===== src/rtl/timer_pkg.sv =====
// Shared encodings for the m_timer peripheral: FSM states, register map, mode values and CTRL bit layout.
package timer_pkg;

    typedef enum logic [1:0] {
        S_IDLE = 2'd0,
        S_LOAD = 2'd1,
        S_CNT  = 2'd2,
        S_INT  = 2'd3
    } state_t;

    localparam logic [1:0] ADDR_CTRL     = 2'd0;
    localparam logic [1:0] ADDR_PRESET   = 2'd1;
    localparam logic [1:0] ADDR_COUNT    = 2'd2;
    localparam logic [1:0] ADDR_PRESCALE = 2'd3;

    localparam logic [1:0] MODE_ONESHOT = 2'd0;
    localparam logic [1:0] MODE_RELOAD  = 2'd1;

    localparam int CTRL_EN_BIT   = 0;
    localparam int CTRL_MODE_LSB = 1;
    localparam int CTRL_MODE_MSB = 2;
    localparam int CTRL_IM_BIT   = 3;

    localparam int PRESCALE_W = 8;

    function automatic logic [31:0] ctrl_word(input logic en, input logic [1:0] mode, input logic im);
        logic [31:0] w;
        w = '0;
        w[CTRL_EN_BIT] = en;
        w[CTRL_MODE_MSB:CTRL_MODE_LSB] = mode;
        w[CTRL_IM_BIT] = im;
        return w;
    endfunction

endpackage


===== src/rtl/m_timer_if.sv =====
// Bridge-side register bus of the timer: word address, write strobe/data and combinational read data.
interface m_timer_if;
    logic [1:0]  addr;
    logic        we;
    logic [31:0] wdata;
    logic [31:0] rdata;

    modport master (output addr, output we, output wdata, input rdata);
    modport slave  (input addr, input we, input wdata, output rdata);
endinterface


===== src/rtl/timer_prescaler.sv =====
// Count-rate divider for m_timer; only built when TIMER_PRESCALE_EN is defined.
`ifdef TIMER_PRESCALE_EN
module timer_prescaler
    import timer_pkg::*;
(
    input  logic                  clk,
    input  logic                  reset,
    input  logic                  clear,
    input  logic                  run,
    input  logic [PRESCALE_W-1:0] reload,
    output logic                  tick
);
    logic [PRESCALE_W-1:0] div_reg;

    always_ff @(posedge clk or negedge reset) begin
        if (!reset) begin
            div_reg <= '0;
        end else if (clear) begin
            div_reg <= '0;
        end else if (run) begin
            div_reg <= (div_reg == '0) ? reload : div_reg - PRESCALE_W'(1);
        end
    end

    assign tick = (div_reg == '0);
endmodule
`endif


===== src/rtl/m_timer.sv =====
// Memory-mapped one-shot / auto-reload timer driving CP0 HWInt[0].
// Optional PRESCALE register and divider enabled by TIMER_PRESCALE_EN.
module m_timer
    import timer_pkg::*;
#(
    parameter int CNT_W = 32
) (
    input  logic       clk,
    input  logic       reset,
    m_timer_if.slave   bus,
    output logic       irq
);
    state_t           state_reg;
    logic             en_reg;
    logic [1:0]       mode_reg;
    logic             im_reg;
    logic             irq_flag_reg;
    logic [CNT_W-1:0] preset_reg;
    logic [CNT_W-1:0] count_reg;
    logic             tick;

    logic ctrl_wr;
    logic preset_wr;

    assign ctrl_wr   = bus.we && (bus.addr == ADDR_CTRL);
    assign preset_wr = bus.we && (bus.addr == ADDR_PRESET);

`ifdef TIMER_PRESCALE_EN
    logic [PRESCALE_W-1:0] prescale_reg;

    always_ff @(posedge clk or negedge reset) begin
        if (!reset) begin
            prescale_reg <= '0;
        end else if (bus.we && (bus.addr == ADDR_PRESCALE)) begin
            prescale_reg <= bus.wdata[PRESCALE_W-1:0];
        end
    end

    timer_prescaler u_prescaler (
        .clk    (clk),
        .reset  (reset),
        .clear  (state_reg == S_LOAD),
        .run    ((state_reg == S_CNT) && en_reg),
        .reload (prescale_reg),
        .tick   (tick)
    );
`else
    assign tick = 1'b1;
`endif

    always_ff @(posedge clk or negedge reset) begin
        if (!reset) begin
            state_reg    <= S_IDLE;
            en_reg       <= 1'b0;
            mode_reg     <= MODE_ONESHOT;
            im_reg       <= 1'b0;
            irq_flag_reg <= 1'b0;
            preset_reg   <= '0;
            count_reg    <= '0;
        end else begin
            if (preset_wr) begin
                preset_reg <= bus.wdata[CNT_W-1:0];
            end

            case (state_reg)
                S_IDLE: begin
                    if (en_reg) begin
                        state_reg <= S_LOAD;
                    end
                end
                S_LOAD: begin
                    // Clearing here ends the single-cycle reload-mode pulse.
                    count_reg    <= preset_reg;
                    irq_flag_reg <= 1'b0;
                    state_reg    <= S_CNT;
                end
                S_CNT: begin
                    if (!en_reg) begin
                        state_reg <= S_IDLE;
                    end else if (tick) begin
                        if (count_reg == '0) begin
                            state_reg <= S_INT;
                        end else begin
                            count_reg <= count_reg - CNT_W'(1);
                        end
                    end
                end
                S_INT: begin
                    irq_flag_reg <= 1'b1;
                    if (mode_reg == MODE_RELOAD) begin
                        state_reg <= S_LOAD;
                    end else begin
                        en_reg    <= 1'b0;
                        state_reg <= S_IDLE;
                    end
                end
                default: state_reg <= S_IDLE;
            endcase

            // A CTRL write overrides the FSM's EN clear and its flag set in the same cycle.
            if (ctrl_wr) begin
                en_reg       <= bus.wdata[CTRL_EN_BIT];
                mode_reg     <= bus.wdata[CTRL_MODE_MSB:CTRL_MODE_LSB];
                im_reg       <= bus.wdata[CTRL_IM_BIT];
                irq_flag_reg <= 1'b0;
            end
        end
    end

    assign irq = irq_flag_reg & im_reg;

    always_comb begin
        bus.rdata = '0;
        case (bus.addr)
            ADDR_CTRL:     bus.rdata = ctrl_word(en_reg, mode_reg, im_reg);
            ADDR_PRESET:   bus.rdata = 32'(preset_reg);
            ADDR_COUNT:    bus.rdata = 32'(count_reg);
`ifdef TIMER_PRESCALE_EN
            ADDR_PRESCALE: bus.rdata = 32'(prescale_reg);
`else
            ADDR_PRESCALE: bus.rdata = '0;
`endif
            default:       bus.rdata = '0;
        endcase
    end
endmodule

===== src/flat_wrapper.sv =====
// flat-port wrapper written by rule: the top's interface ports become plain ports
module m_timer_flat import timer_pkg::*;
#(
    parameter int CNT_W = 32
)
  (clk, reset, irq, bus_addr, bus_we, bus_wdata, bus_rdata);
  m_timer_if bus_i ();
  input  logic clk;
  input  logic reset;
  output logic irq;
  input wire logic [$bits(bus_i.addr)-1:0] bus_addr;
  input wire logic [$bits(bus_i.we)-1:0] bus_we;
  input wire logic [$bits(bus_i.wdata)-1:0] bus_wdata;
  output wire logic [$bits(bus_i.rdata)-1:0] bus_rdata;
  assign bus_i.addr = bus_addr;
  assign bus_i.we = bus_we;
  assign bus_i.wdata = bus_wdata;
  assign bus_rdata = bus_i.rdata;
  m_timer #(.CNT_W(CNT_W)) u_core (.clk(clk), .reset(reset), .bus(bus_i), .irq(irq));
endmodule

===== config.mk =====
export PLATFORM = asap7
export DESIGN_NAME = m_timer_flat
export DESIGN_NICKNAME = d
export VERILOG_FILES = /design/src/rtl/timer_pkg.sv /design/src/rtl/m_timer_if.sv /design/src/rtl/timer_prescaler.sv /design/src/rtl/m_timer.sv /design/src/flat_wrapper.sv
export SDC_FILE = /design/constraint.sdc
export NUM_CORES = 1
export LEC_CHECK = 0
export ABC_AREA = 1
export BUFFER_PORTS_ARGS = -buffer_cell BUFx4_ASAP7_75t_R
export CELL_PAD_IN_SITES_DETAIL_PLACEMENT = 1
export CELL_PAD_IN_SITES_GLOBAL_PLACEMENT = 2
export CORE_MARGIN = 2
export CORE_UTILIZATION = 39
export CORNER = TC
export DETAILED_ROUTE_END_ITERATION = 8
export GPL_TIMING_DRIVEN = 0
export PLACE_DENSITY_LB_ADDON = 0.1
export SLEW_MARGIN = 5
export SYNTH_ARGS = -nofsm -noshare
export SYNTH_HDL_FRONTEND = slang
export SYNTH_SLANG_ARGS = --single-unit

===== constraint.sdc =====
# times in ps, capacitances in fF
create_clock -name clk -period 449 [get_ports clk]
set_clock_uncertainty 15 [all_clocks]
set_input_delay 112.25 -clock clk [delete_from_list [all_inputs] [get_ports clk]]
set_output_delay 112.25 -clock clk [all_outputs]
set_load 2 [all_outputs]

[Word-level counts from Yosys, hierarchy flattened]
Index checks and enable logic that the tools add are counted.
Word-level totals
  logic and storage cells: 46
  register bits: 71
  input bits: 37
Cells by class
  eq/ne operators: 12
  $add $sub $neg: 1
  bitwise gates (word level): 1
  reduce and logical (&&, ||, !) cells: 11
  multiplexer cells: 14
Operator list (count)
  one-hot mux 32 bit (4 select lines): 1
  2-to-1 mux 32 bit: 2
  one-hot mux 32 bit (2 select lines): 1
  zero test 32 bit: 1
  subtractor 32 x 1 -> 32 bit (second input constant): 1
  == test 2 bit (second input constant): 4
  one-hot mux 2 bit (4 select lines): 1
  == test 2 x 1 -> 1 bit (second input constant): 3
  2-to-1 mux 2 bit: 3
  != test 2 x 1 -> 1 bit (second input constant): 3
  2-to-1 mux 1 bit: 5
  zero test 2 bit: 2
  AND reduction 2 bit: 2
  nonzero test 2 bit: 2
  != test 3 bit (second input constant): 1
  AND reduction 3 bit: 1
  nonzero test 3 bit: 1
  logical AND 1 bit: 2
  != test 2 bit (second input constant): 1
  one-hot mux 1 bit (2 select lines): 1
  bitwise AND 1 bit: 1

[Logic depth before layout (Yosys ltp)]
Gate-level depths: netlist of run 1.
  depth in word-level cells: 4
  depth in mapped cells: 10
  depth with buffers taken out: 9

[Worst setup path after synthesis of run 1]
OpenSTA, ideal clock, no wires.
  path type: input to output
  start point: input port bus_addr[1]
  end point: output port bus_rdata[2]
  cell stages on the path: 4
  path slack: 96.1 ps
  path buffers: 1
  data arrival time: 225.6 ps
  cell sequence: INVx1 > NOR2x1 > BUFx2 > AO221x1
On the way
  longest elaborated chain between the ends: 2
  elaborated cells on any way between the ends: 5
RTL lines
  from (decl): RTL line flat_wrapper.sv:11  | input wire logic [$bits(bus_i.addr)-1:0] bus_addr;
  == test 2 bit, or another cell as far along: RTL line m_timer.sv:114  | case (bus.addr)
  one-hot mux 32 bit (4 select lines) (*): RTL line m_timer.sv:114
  to (decl): RTL line flat_wrapper.sv:14  | output wire logic [$bits(bus_i.rdata)-1:0] bus_rdata;
Mark *: on every way between the ends. The rest lies on a longest branch, timed or not.

[Worst setup path in the final report of run 1]
  start point: input port bus_addr[0]
  end point: output port bus_rdata[8]
The elaborated chain is that of the path after synthesis.

==> results of run 1 <==
-- final cells by class --
class | count | area (um^2) | area share (%)
well taps | 102 | 2.97 | 3.24
repair buffers | 69 | 7.04 | 7.67
multi-input cells | 425 | 43.9 | 47.7
plain buffers | 29 | 2.48 | 2.70
clock buffers | 10 | 1.09 | 1.19
flip-flops and latches | 71 | 26.9 | 29.3
clock inverters | 6 | 0.539 | 0.587
tie cells | 71 | 3.11 | 3.38
inverters | 88 | 3.85 | 4.19
-- cells in the mapped netlist --
cell	number
INVx1	88
AO32x1	1
DFFASRHQNx1	71
AND3x1	8
OR3x1	1
NOR2x1	113
AO22x1	29
AND2x2	5
NOR2x2	4
NAND2x2	5
XOR2x2	10
AO21x1	48
OA21x2	7
AO221x1	4
NOR3x1	15
BUFx6f	4
OAI21x1	37
OAI22x1	2
OR4x1	1
BUFx2	22
TIEHIx1	1
NAND2x1	87
BUFx4f	1
BUFx3	2
NAND3x1	2
AOI21x1	46
-- path summary, 6_finish.rpt --
kind	start	to	cells after the start
max	bus_addr[0]	bus_rdata[8]	6
min	reset	u_core.count_reg[23]	1
max reg2reg	u_core.count_reg[6]	u_core.count_reg[22]	8
min reg2reg	u_core.preset_reg[9]	u_core.preset_reg[9]	2
max in group asynchronous	reset	u_core.count_reg[8]	1
min in group clk	bus_wdata[31]	u_core.preset_reg[31]	2
-- cell families (layout without fill, tap and decap cells) --
group | Yosys count | in the layout | synth area share [%]
buffers and inverters | 117 | 202 | 8.20
flip-flops | 71 | 71 | 34.9
AO/OA/AOI/OAI | 174 | 174 | 25.1
other | 1 | 71 | 0.0567
AND/OR/NAND/NOR | 241 | 241 | 29.6
XOR/XNOR | 10 | 10 | 2.08
-- worst max-delay path, stage by stage --
cell    delay (ps)
BUFx4           24
INVx1           24
NOR2x1          31
BUFx2           41
AO22x1          37
BUFx4           29
-- layer usage --
metal	vias to the layer above	track usage [%]	share of wire (%)
M3	236	16.1	50
M7	-	0	0
M6	0	0	0
M5	0	2.24	3.1
M1	2199	-	-
M4	51	1.86	6.8
M2	3386	18.0	40
-- per-stage QoR --
step	hold slack (ps)	power [W]	area, um^2
finish	41.0	0.00110	91.9
global placement	62.4	0.000965	90.2
floorplan	57.9	0.000851	80.2
detailed placement	62.3	0.000975	90.2
CTS	53.2	0.00110	91.9
global route	50.2	0.00114	91.9
-- power by group --
group	switching [W]	leakage, nW	internal [W]	total [W]
clock	0.0000792	1.95	0.0000505	0.000130
combinational	0.000384	45.4	0.000242	0.000626
sequential	0.0000870	12.2	0.000254	0.000341
total	0.000550	59.5	0.000546	0.00110
==> out/results.ini, run 1 <==
[timing]
post-route-period-util_pct=95.7
min_period_ps=430
worst_slew_pin_slew_ps=279
setup_tns_ps=0
layout_setup_ws_ps=19.3
hold_viol=0
setup_viol=0
fmax_mhz=2330
final_max_slew_viol_count=0
max_slew_margin_pct=12.8
rsz0062_at_grt=no

[synth]
avgSynthCellArea_um2=0.126
yosys-top-cells-area=DFFASRHQNx1 35%, NOR2x1 13%, NAND2x1 9.9%
ys_ff_latch=71
synth_cell_types=26
yosys.area.top_type_share_pct=34.9
netlist_instances=614
syn_area_um2=77.1
synth_top_area_cell=DFFASRHQNx1
ys_warn_count=1
ys_seq_area_share_pct=34.9

[cells_and_area]
n_antenna_cell=0
nNetsFinal=801
drive_above_1_share_pct=18.9
area_growth_pct=19.1
layout_commonest_cell=NOR2x1
fin_util_pct=47.7
instances_no_fill=871
final.fill_count=1398
layout_common_cells=113 x NOR2x1, 88 x INVx1, 87 x NAND2x1

[detailed_routing]
wl_m2_um=833
drtIter0Drc=115
ant_nets=0
m4_length_um=143
vias=5872
avgViaCountPerCell=6.74
dr_wl_m3_mm=1.05
finalWirelength_mm=2.10
drt_pass1_iterations=4
drc=0
wire_per_inst_um=2.41

[floorplanning]
pin_count=70
fp.dieW_um=18.1
num_rows=51
dieArea_um2=326
die-height_um=18.1
core_area_um2=193
start_util_pct=40.1

[cts]
cts_buffers=9
cts_sinks=71
cts_tree=done
cts.path.max_buffers=2
hold_buffers=0
cts_htree_levels=3
cts-root-buf=BUFx4
cts_setup_buffers=0
path_clk_slew_ps=29
ctsResizeCount=0
clock_latency_ps=67

[flow_run]
drv_cap=0

[power]
ir_drop_mv=2.64
p_per_area_nw_per_um2=11900
cellLeakagePower_nw=59.5

[placed_design]
dp_slack_ps=18.2
port_buffers=69
globalplace.congestion=0.561
dp_hpwl_mm=1.62
place_inst=855

[critical_path]
crit_fanout=10
start_kind=primary input
arrival_ps=302
r2r_setup_slack_ps=73
cp.required_ps=322
critical_path_class=in -> out
worstSetupEndpointType=primary output

[global_routing]
grt_pass1_wl_mm=3.19
grt_pass1_vias=5753
track_usage_pct=7.87
grt_max_degree=72
grt_overflow=0

[run_status]
outcome=complete, no violations

[hold_path]
hold_path.class=in -> async

No activity file was read; power rests on OpenSTA's default activity.
==> run 2: changes to the inputs <==
ABC_AREA = unset   (was 1)
SETUP_SLACK_MARGIN = 40.0   (was unset)
==> out/results.ini, run 2 <==
[detailed_routing]
avgViaCountPerCell=7.38  ; +9.5%
drtIter0Drc=118  ; +2.6%
drc=0  ; unchanged
drt_pass1_iterations=3  ; -1
vias=5507  ; -6.2%
ant_nets=0  ; unchanged
wire_per_inst_um=2.60  ; +7.8%
finalWirelength_mm=1.94  ; -7.7%

[synth]
synth_common_cells=71 x DFFASRHQNx1, 63 x INVx1, 60 x AO21x1
netlist_instances=494  ; -20%
synth_cell_types=32  ; +23%
ys_seq_area_share_pct=39.2  ; +4.3 points
ys_ff_latch=71  ; unchanged
yosysMostFrequentCell=DFFASRHQNx1
ys.flop_type=DFFASRHQNx1
yosys.area.top_type_share_pct=39.2  ; +4.3 points
yosys-top-cells-area=DFFASRHQNx1 39%, OAI22x1 8.7%, AO21x1 7.7%
async_flop_share_pct=100  ; unchanged
avgSynthCellArea_um2=0.139  ; +11%
syn_area_um2=68.6  ; -11%
synth_top_area_cell=DFFASRHQNx1
ys_warn_count=1  ; unchanged

[timing]
post-route-period-util_pct=89.9  ; -5.8 points
hold_viol=0  ; unchanged
max_slew_margin_pct=42.6  ; +30 points
worst_slew_pin_slew_ps=184  ; -95.6 ps
setup_tns_ps=0  ; unchanged
setup_viol=0  ; unchanged
rsz0062_at_grt=yes
min_period_ps=404  ; -26.1 ps
layout_setup_ws_ps=45.4  ; +26.1 ps
final_max_slew_viol_count=0  ; unchanged
fmax_mhz=2480  ; +6.5%

[floorplanning]
start_util_pct=40.2  ; +0.12 points
num_rows=48  ; -5.9%
dieArea_um2=298  ; -8.7%
fp.dieW_um=17.3  ; -4.4%
pin_count=70  ; unchanged
core_area_um2=171  ; -11%
die-height_um=17.3  ; -4.4%

[placed_design]
port_buffers=67  ; -2.9%
dp_hpwl_mm=1.41  ; -13%
place_inst=727  ; -15%
dp_slack_ps=-4.75  ; -22.9 ps
globalplace.congestion=0.554  ; -1.2%
placed_cell_area_um2=81.4  ; -9.8%

[global_routing]
grt_overflow=0  ; unchanged
track_usage_pct=7.81  ; -0.051 points
grt_max_degree=72  ; unchanged
grt_pass1_vias=5312  ; -7.7%
grt_pass1_wl_mm=2.95  ; -7.5%

[cts]
cts_tree=done
cts_buffers=9  ; unchanged
cts_htree_levels=3  ; unchanged
cts.path.max_buffers=2  ; unchanged
cts-root-buf=BUFx4
cts_sinks=71  ; unchanged
path_clk_slew_ps=22  ; -7 ps
clock_latency_ps=64  ; -3 ps

[critical_path]
critical_path_class=in -> out
arrival_ps=276  ; -26 ps
crit_fanout=10  ; unchanged
worstSetupEndpointType=primary output
worstRegToRegCells=6  ; -2
cp.required_ps=322  ; about the same
start_kind=primary input

[cells_and_area]
drive_above_1_share_pct=28.8  ; +9.9 points
n_antenna_cell=0  ; unchanged
layout_common_cells=76 x BUFx4, 71 x DFFASRHQNx1, 71 x TIEHIx1
nNetsFinal=683  ; -15%
final.fill_count=1177  ; -16%
seqCellArea_um2=26.9  ; unchanged
layout_commonest_cell=BUFx4
design_area_um2=83.7  ; -8.9%
instances_no_fill=746  ; -14%
multi_input_area_um2=35.6  ; -19%
area_growth_pct=22.0

[hold_path]
min_path_cells=1
hold_path.class=reg -> reg

[power]
p_per_area_nw_per_um2=11600  ; -2.9%
cellLeakagePower_nw=56.9  ; -4.3%
ir_drop_mv=2.58  ; -2.2%

[flow_run]
drv_cap=0  ; unchanged

[run_status]
outcome=complete, no violations

[run 2: changes by cell type after synthesis, sizes merged, moves of 10 or more]
cell,previous run,this run
AND3,8,18
AND4,0,15
AO21,48,60
AO22,29,52
AOI21,46,4
BUF,29,39
INV,88,63
NAND2,92,19
NOR2,117,44
NOR3,15,0
OAI21,37,1
OAI22,2,41
OR3,1,12
XOR2,10,0
[run 2: area by class of cell]
class,count,share of cell area (%)
flip-flops and latches,71,32.2
tie cells,71,3.71
multi-input cells,320,42.6
inverters,63,3.33
clock buffers,15,1.90
plain buffers,39,4.37
well taps,96,3.35
repair buffers,71,8.59
[run 2: repair_timing]
action / CTS / global route
hold buffers: 0 / 0
setup buffers: 4 / 0
setup endpoints to repair: 30 / 13
gates cloned: 0 / 0
resized for setup: 12 / 3
endpoints found under the hold margin: 0 / 0
pin swaps: 2 / 0
[run 2: worst paths after layout]
path                                       from               endpoint  slack [ps]
max                                 bus_addr[0]          bus_rdata[14]          45
min                         u_core.irq_flag_reg    u_core.irq_flag_reg          53
max reg2reg                u_core.count_reg[21]    u_core.count_reg[6]         108
min reg2reg                 u_core.irq_flag_reg    u_core.irq_flag_reg          53
max in group asynchronous                 reset  u_core.preset_reg[10]         310
min in group asynchronous                 reset  u_core.preset_reg[28]          63
[run 2: per-layer routing]
| metal | up-vias | routed length (um) | global-route usage (%) | part of all wire, % |
|---|---|---|---|---|
| M1 | 2007 | - | - | - |
| M2 | 3166 | 756 | 17.0 | 39 |
| M3 | 272 | 973 | 16.2 | 50 |
| M4 | 62 | 133 | 1.96 | 6.9 |
| M5 | 0 | 73 | 2.72 | 3.8 |
| M6 | 0 | 0 | 0 | 0 |
| M7 | - | 0 | 0 | 0 |
[run 2: report_power, final]
part / leakage (nW) / total (W) / switching [W] / internal [W]
logic: 43.0 / 0.000511 / 0.000267 / 0.000244
registers: 12.1 / 0.000332 / 0.0000825 / 0.000250
clock network: 1.89 / 0.000126 / 0.0000650 / 0.0000613
[run 2: cell families (layout without fill, tap and decap cells)]
logic type	after synthesis	in the layout	share of synthesized area, %
buffers and inverters	102	188	8.95
flip-flops	71	71	39.2
AO/OA/AOI/OAI	179	179	31.5
AND/OR/NAND/NOR	141	141	20.3
other	1	71	0.0638
[run 2: critical path, cell delays in order]
cell	delay (ps)
BUFx2	26
INVx2	22
NAND2x2	29
BUFx4f	35
OAI22x1	16
BUFx4	31
[run 2: stage by stage]
| stage | hold slack [ps] | util (%) | power (W) |
|---|---|---|---|
| after global placement | 51.5 | 47.6 | 0.000839 |
| final | 52.6 | 49.0 | 0.000970 |
| after floorplan | 48.3 | - | 0.000730 |
| after global routing | 52.5 | 49.0 | 0.00101 |
| after CTS | 52.7 | 48.9 | 0.000972 |
| after detailed placement | 52.4 | 47.6 | 0.000843 |
==> run 3: changes to the inputs <==
BUFFER_PORTS_ARGS = -buffer_cell BUFx3_ASAP7_75t_R   (was -buffer_cell BUFx4_ASAP7_75t_R)
==> out/results.ini, run 3 (synthesized netlist as in run 2, its figures left out) <==
[placed_design]
globalplace.congestion=0.558  ; +0.58%
port_buffers=67  ; unchanged
placed_cell_area_um2=80.4  ; -1.2%
dp_hpwl_mm=1.41  ; -0.36%

[hold_path]
hold_path.class=in -> reg

[critical_path]
arrival_ps=274  ; -2 ps
start_kind=primary input
cp.required_ps=322  ; about the same
critical_path.cell_chain=BUFx2, INVx1, NAND2x2, BUFx6f, OAI22x1, BUFx3
crit_fanout=10  ; unchanged
worstSetupEndpointType=primary output
critical_path_class=in -> out
crit_path_max_incr_delay_ps=32  ; -3 ps
cp_slowest_cell=BUFx6f

[detailed_routing]
finalWirelength_mm=1.92  ; -0.88%
drt_pass1_iterations=3  ; unchanged
avgViaCountPerCell=7.30  ; -1.1%
wire_per_inst_um=2.58  ; -0.61%
ant_nets=0  ; unchanged
drtIter0Drc=116  ; -1.7%
vias=5433  ; -1.3%
drc=0  ; unchanged

[cts]
cts_htree_levels=3  ; unchanged
cts.path.max_buffers=2  ; unchanged
clock_latency_ps=63  ; about the same
cts_sinks=71  ; unchanged
cts_tree=done
cts_buffers=9  ; unchanged
hold_buffers=0  ; unchanged
path_clk_slew_ps=23  ; about the same
cts-root-buf=BUFx4

[global_routing]
grt_pass1_wl_mm=2.95  ; +0.14%
grt_max_degree=72  ; unchanged
grt_pass1_vias=5271  ; -0.77%
grt_overflow=0  ; unchanged
track_usage_pct=7.78  ; -0.032 points

[timing]
holdWs_ps=50.3  ; -2.38 ps
rsz0062_at_grt=no
fmax_mhz=2490  ; +0.57%
worst_slew_pin_slew_ps=246  ; +62.5 ps
post-route-period-util_pct=89.4  ; -0.51 points
final_max_slew_viol_count=0  ; unchanged
max_slew_margin_pct=23.1  ; -20 points
hold_viol=0  ; unchanged
min_period_ps=401  ; -2.31 ps
setup_viol=0  ; unchanged
setup_tns_ps=0  ; unchanged

[floorplanning]
dieArea_um2=298  ; unchanged
num_rows=48  ; unchanged
die-height_um=17.3  ; unchanged
pin_count=70  ; unchanged
core_area_um2=171  ; unchanged
start_util_pct=40.2  ; unchanged
fp.dieW_um=17.3  ; unchanged

[cells_and_area]
n_antenna_cell=0  ; unchanged
area_growth_pct=20.4
final.fill_count=1193  ; +1.4%
seqCellArea_um2=26.9  ; unchanged
design_area_um2=82.6  ; -1.3%
multi_input_area_um2=35.6  ; unchanged
nNetsFinal=682  ; -0.15%
drive_above_1_share_pct=28.4  ; -0.37 points
fin_util_pct=48.4  ; -0.61 points
layout_common_cells=71 x BUFx3, 71 x DFFASRHQNx1, 71 x TIEHIx1

[power]
cellLeakagePower_nw=55.6  ; -2.4%
p_per_area_nw_per_um2=11700  ; +1.1%
ir_drop_mv=3.03  ; +17%
p_total_w=0.000968  ; -0.18%

[run_status]
outcome=complete, no violations

[flow_run]
drv_cap=0  ; unchanged

==> run 3: cell type report <==
type | count | area share (%)
repair buffers | 70 | 7.45
plain buffers | 39 | 4.39
multi-input cells | 320 | 43.1
clock buffers | 14 | 1.96
tie cells | 71 | 3.76
flip-flops and latches | 71 | 32.6
inverters | 63 | 3.35
well taps | 96 | 3.39
==> run 3: power breakdown <==
| group | leakage (nW) | internal [W] | total (W) | switching (W) |
|---|---|---|---|---|
| registers | 12.1 | 0.000250 | 0.000333 | 0.0000827 |
| logic | 41.5 | 0.000239 | 0.000506 | 0.000267 |
| clock network | 2.00 | 0.0000645 | 0.000129 | 0.0000649 |
| total | 55.6 | 0.000553 | 0.000968 | 0.000415 |
==> run 3: path summary, 6_finish.rpt <==
kind,to,from,slack [ps],depth (start not counted)
worst max register to register,u_core.count_reg[6],u_core.count_reg[21],105,6
min in group asynchronous,u_core.preset_reg[27],reset,64,1
worst min-delay path,u_core.preset_reg[5],bus_wdata[5],50,2
worst min register to register,u_core.irq_flag_reg,u_core.irq_flag_reg,53,1
max in group asynchronous,u_core.count_reg[8],reset,290,1
worst max-delay path,bus_rdata[18],bus_addr[1],48,6
==> run 3: repair_timing <==
action                     in CTS  in global routing
gates cloned                    0                  0
resized for setup              11                  3
setup buffers                   3                  0
pin swaps                       2                  0
setup endpoints to repair      30                 23
==> run 3: metrics by stage <==
stage	worst slack (ps)	std cells
finish	47.7	744
global route	40.2	744
CTS	43.5	744
detailed placement	2.88	727
global placement	5.04	727
floorplan	47.0	564
==> run 3: metal layers <==
layer  vias up  share of wire (%)  routed length (um)  GRT usage, %
M2        3132                 39                 747          17.3
M3         244                 51                 975          16.2
M5           0                3.3                  63          2.30
M4          53                6.9                 133          1.91
M1        2004                  -                   -             -
M6           0                  0                   0             0
M7           -                  0                   0             0
==> run 3: worst max-delay path: cells and delay by family <==
kind / cells / cell delay (ps)
AO/OA/AOI/OAI: 1 / 16
AND/OR/NAND/NOR: 1 / 29
buffers and inverters: 4 / 110
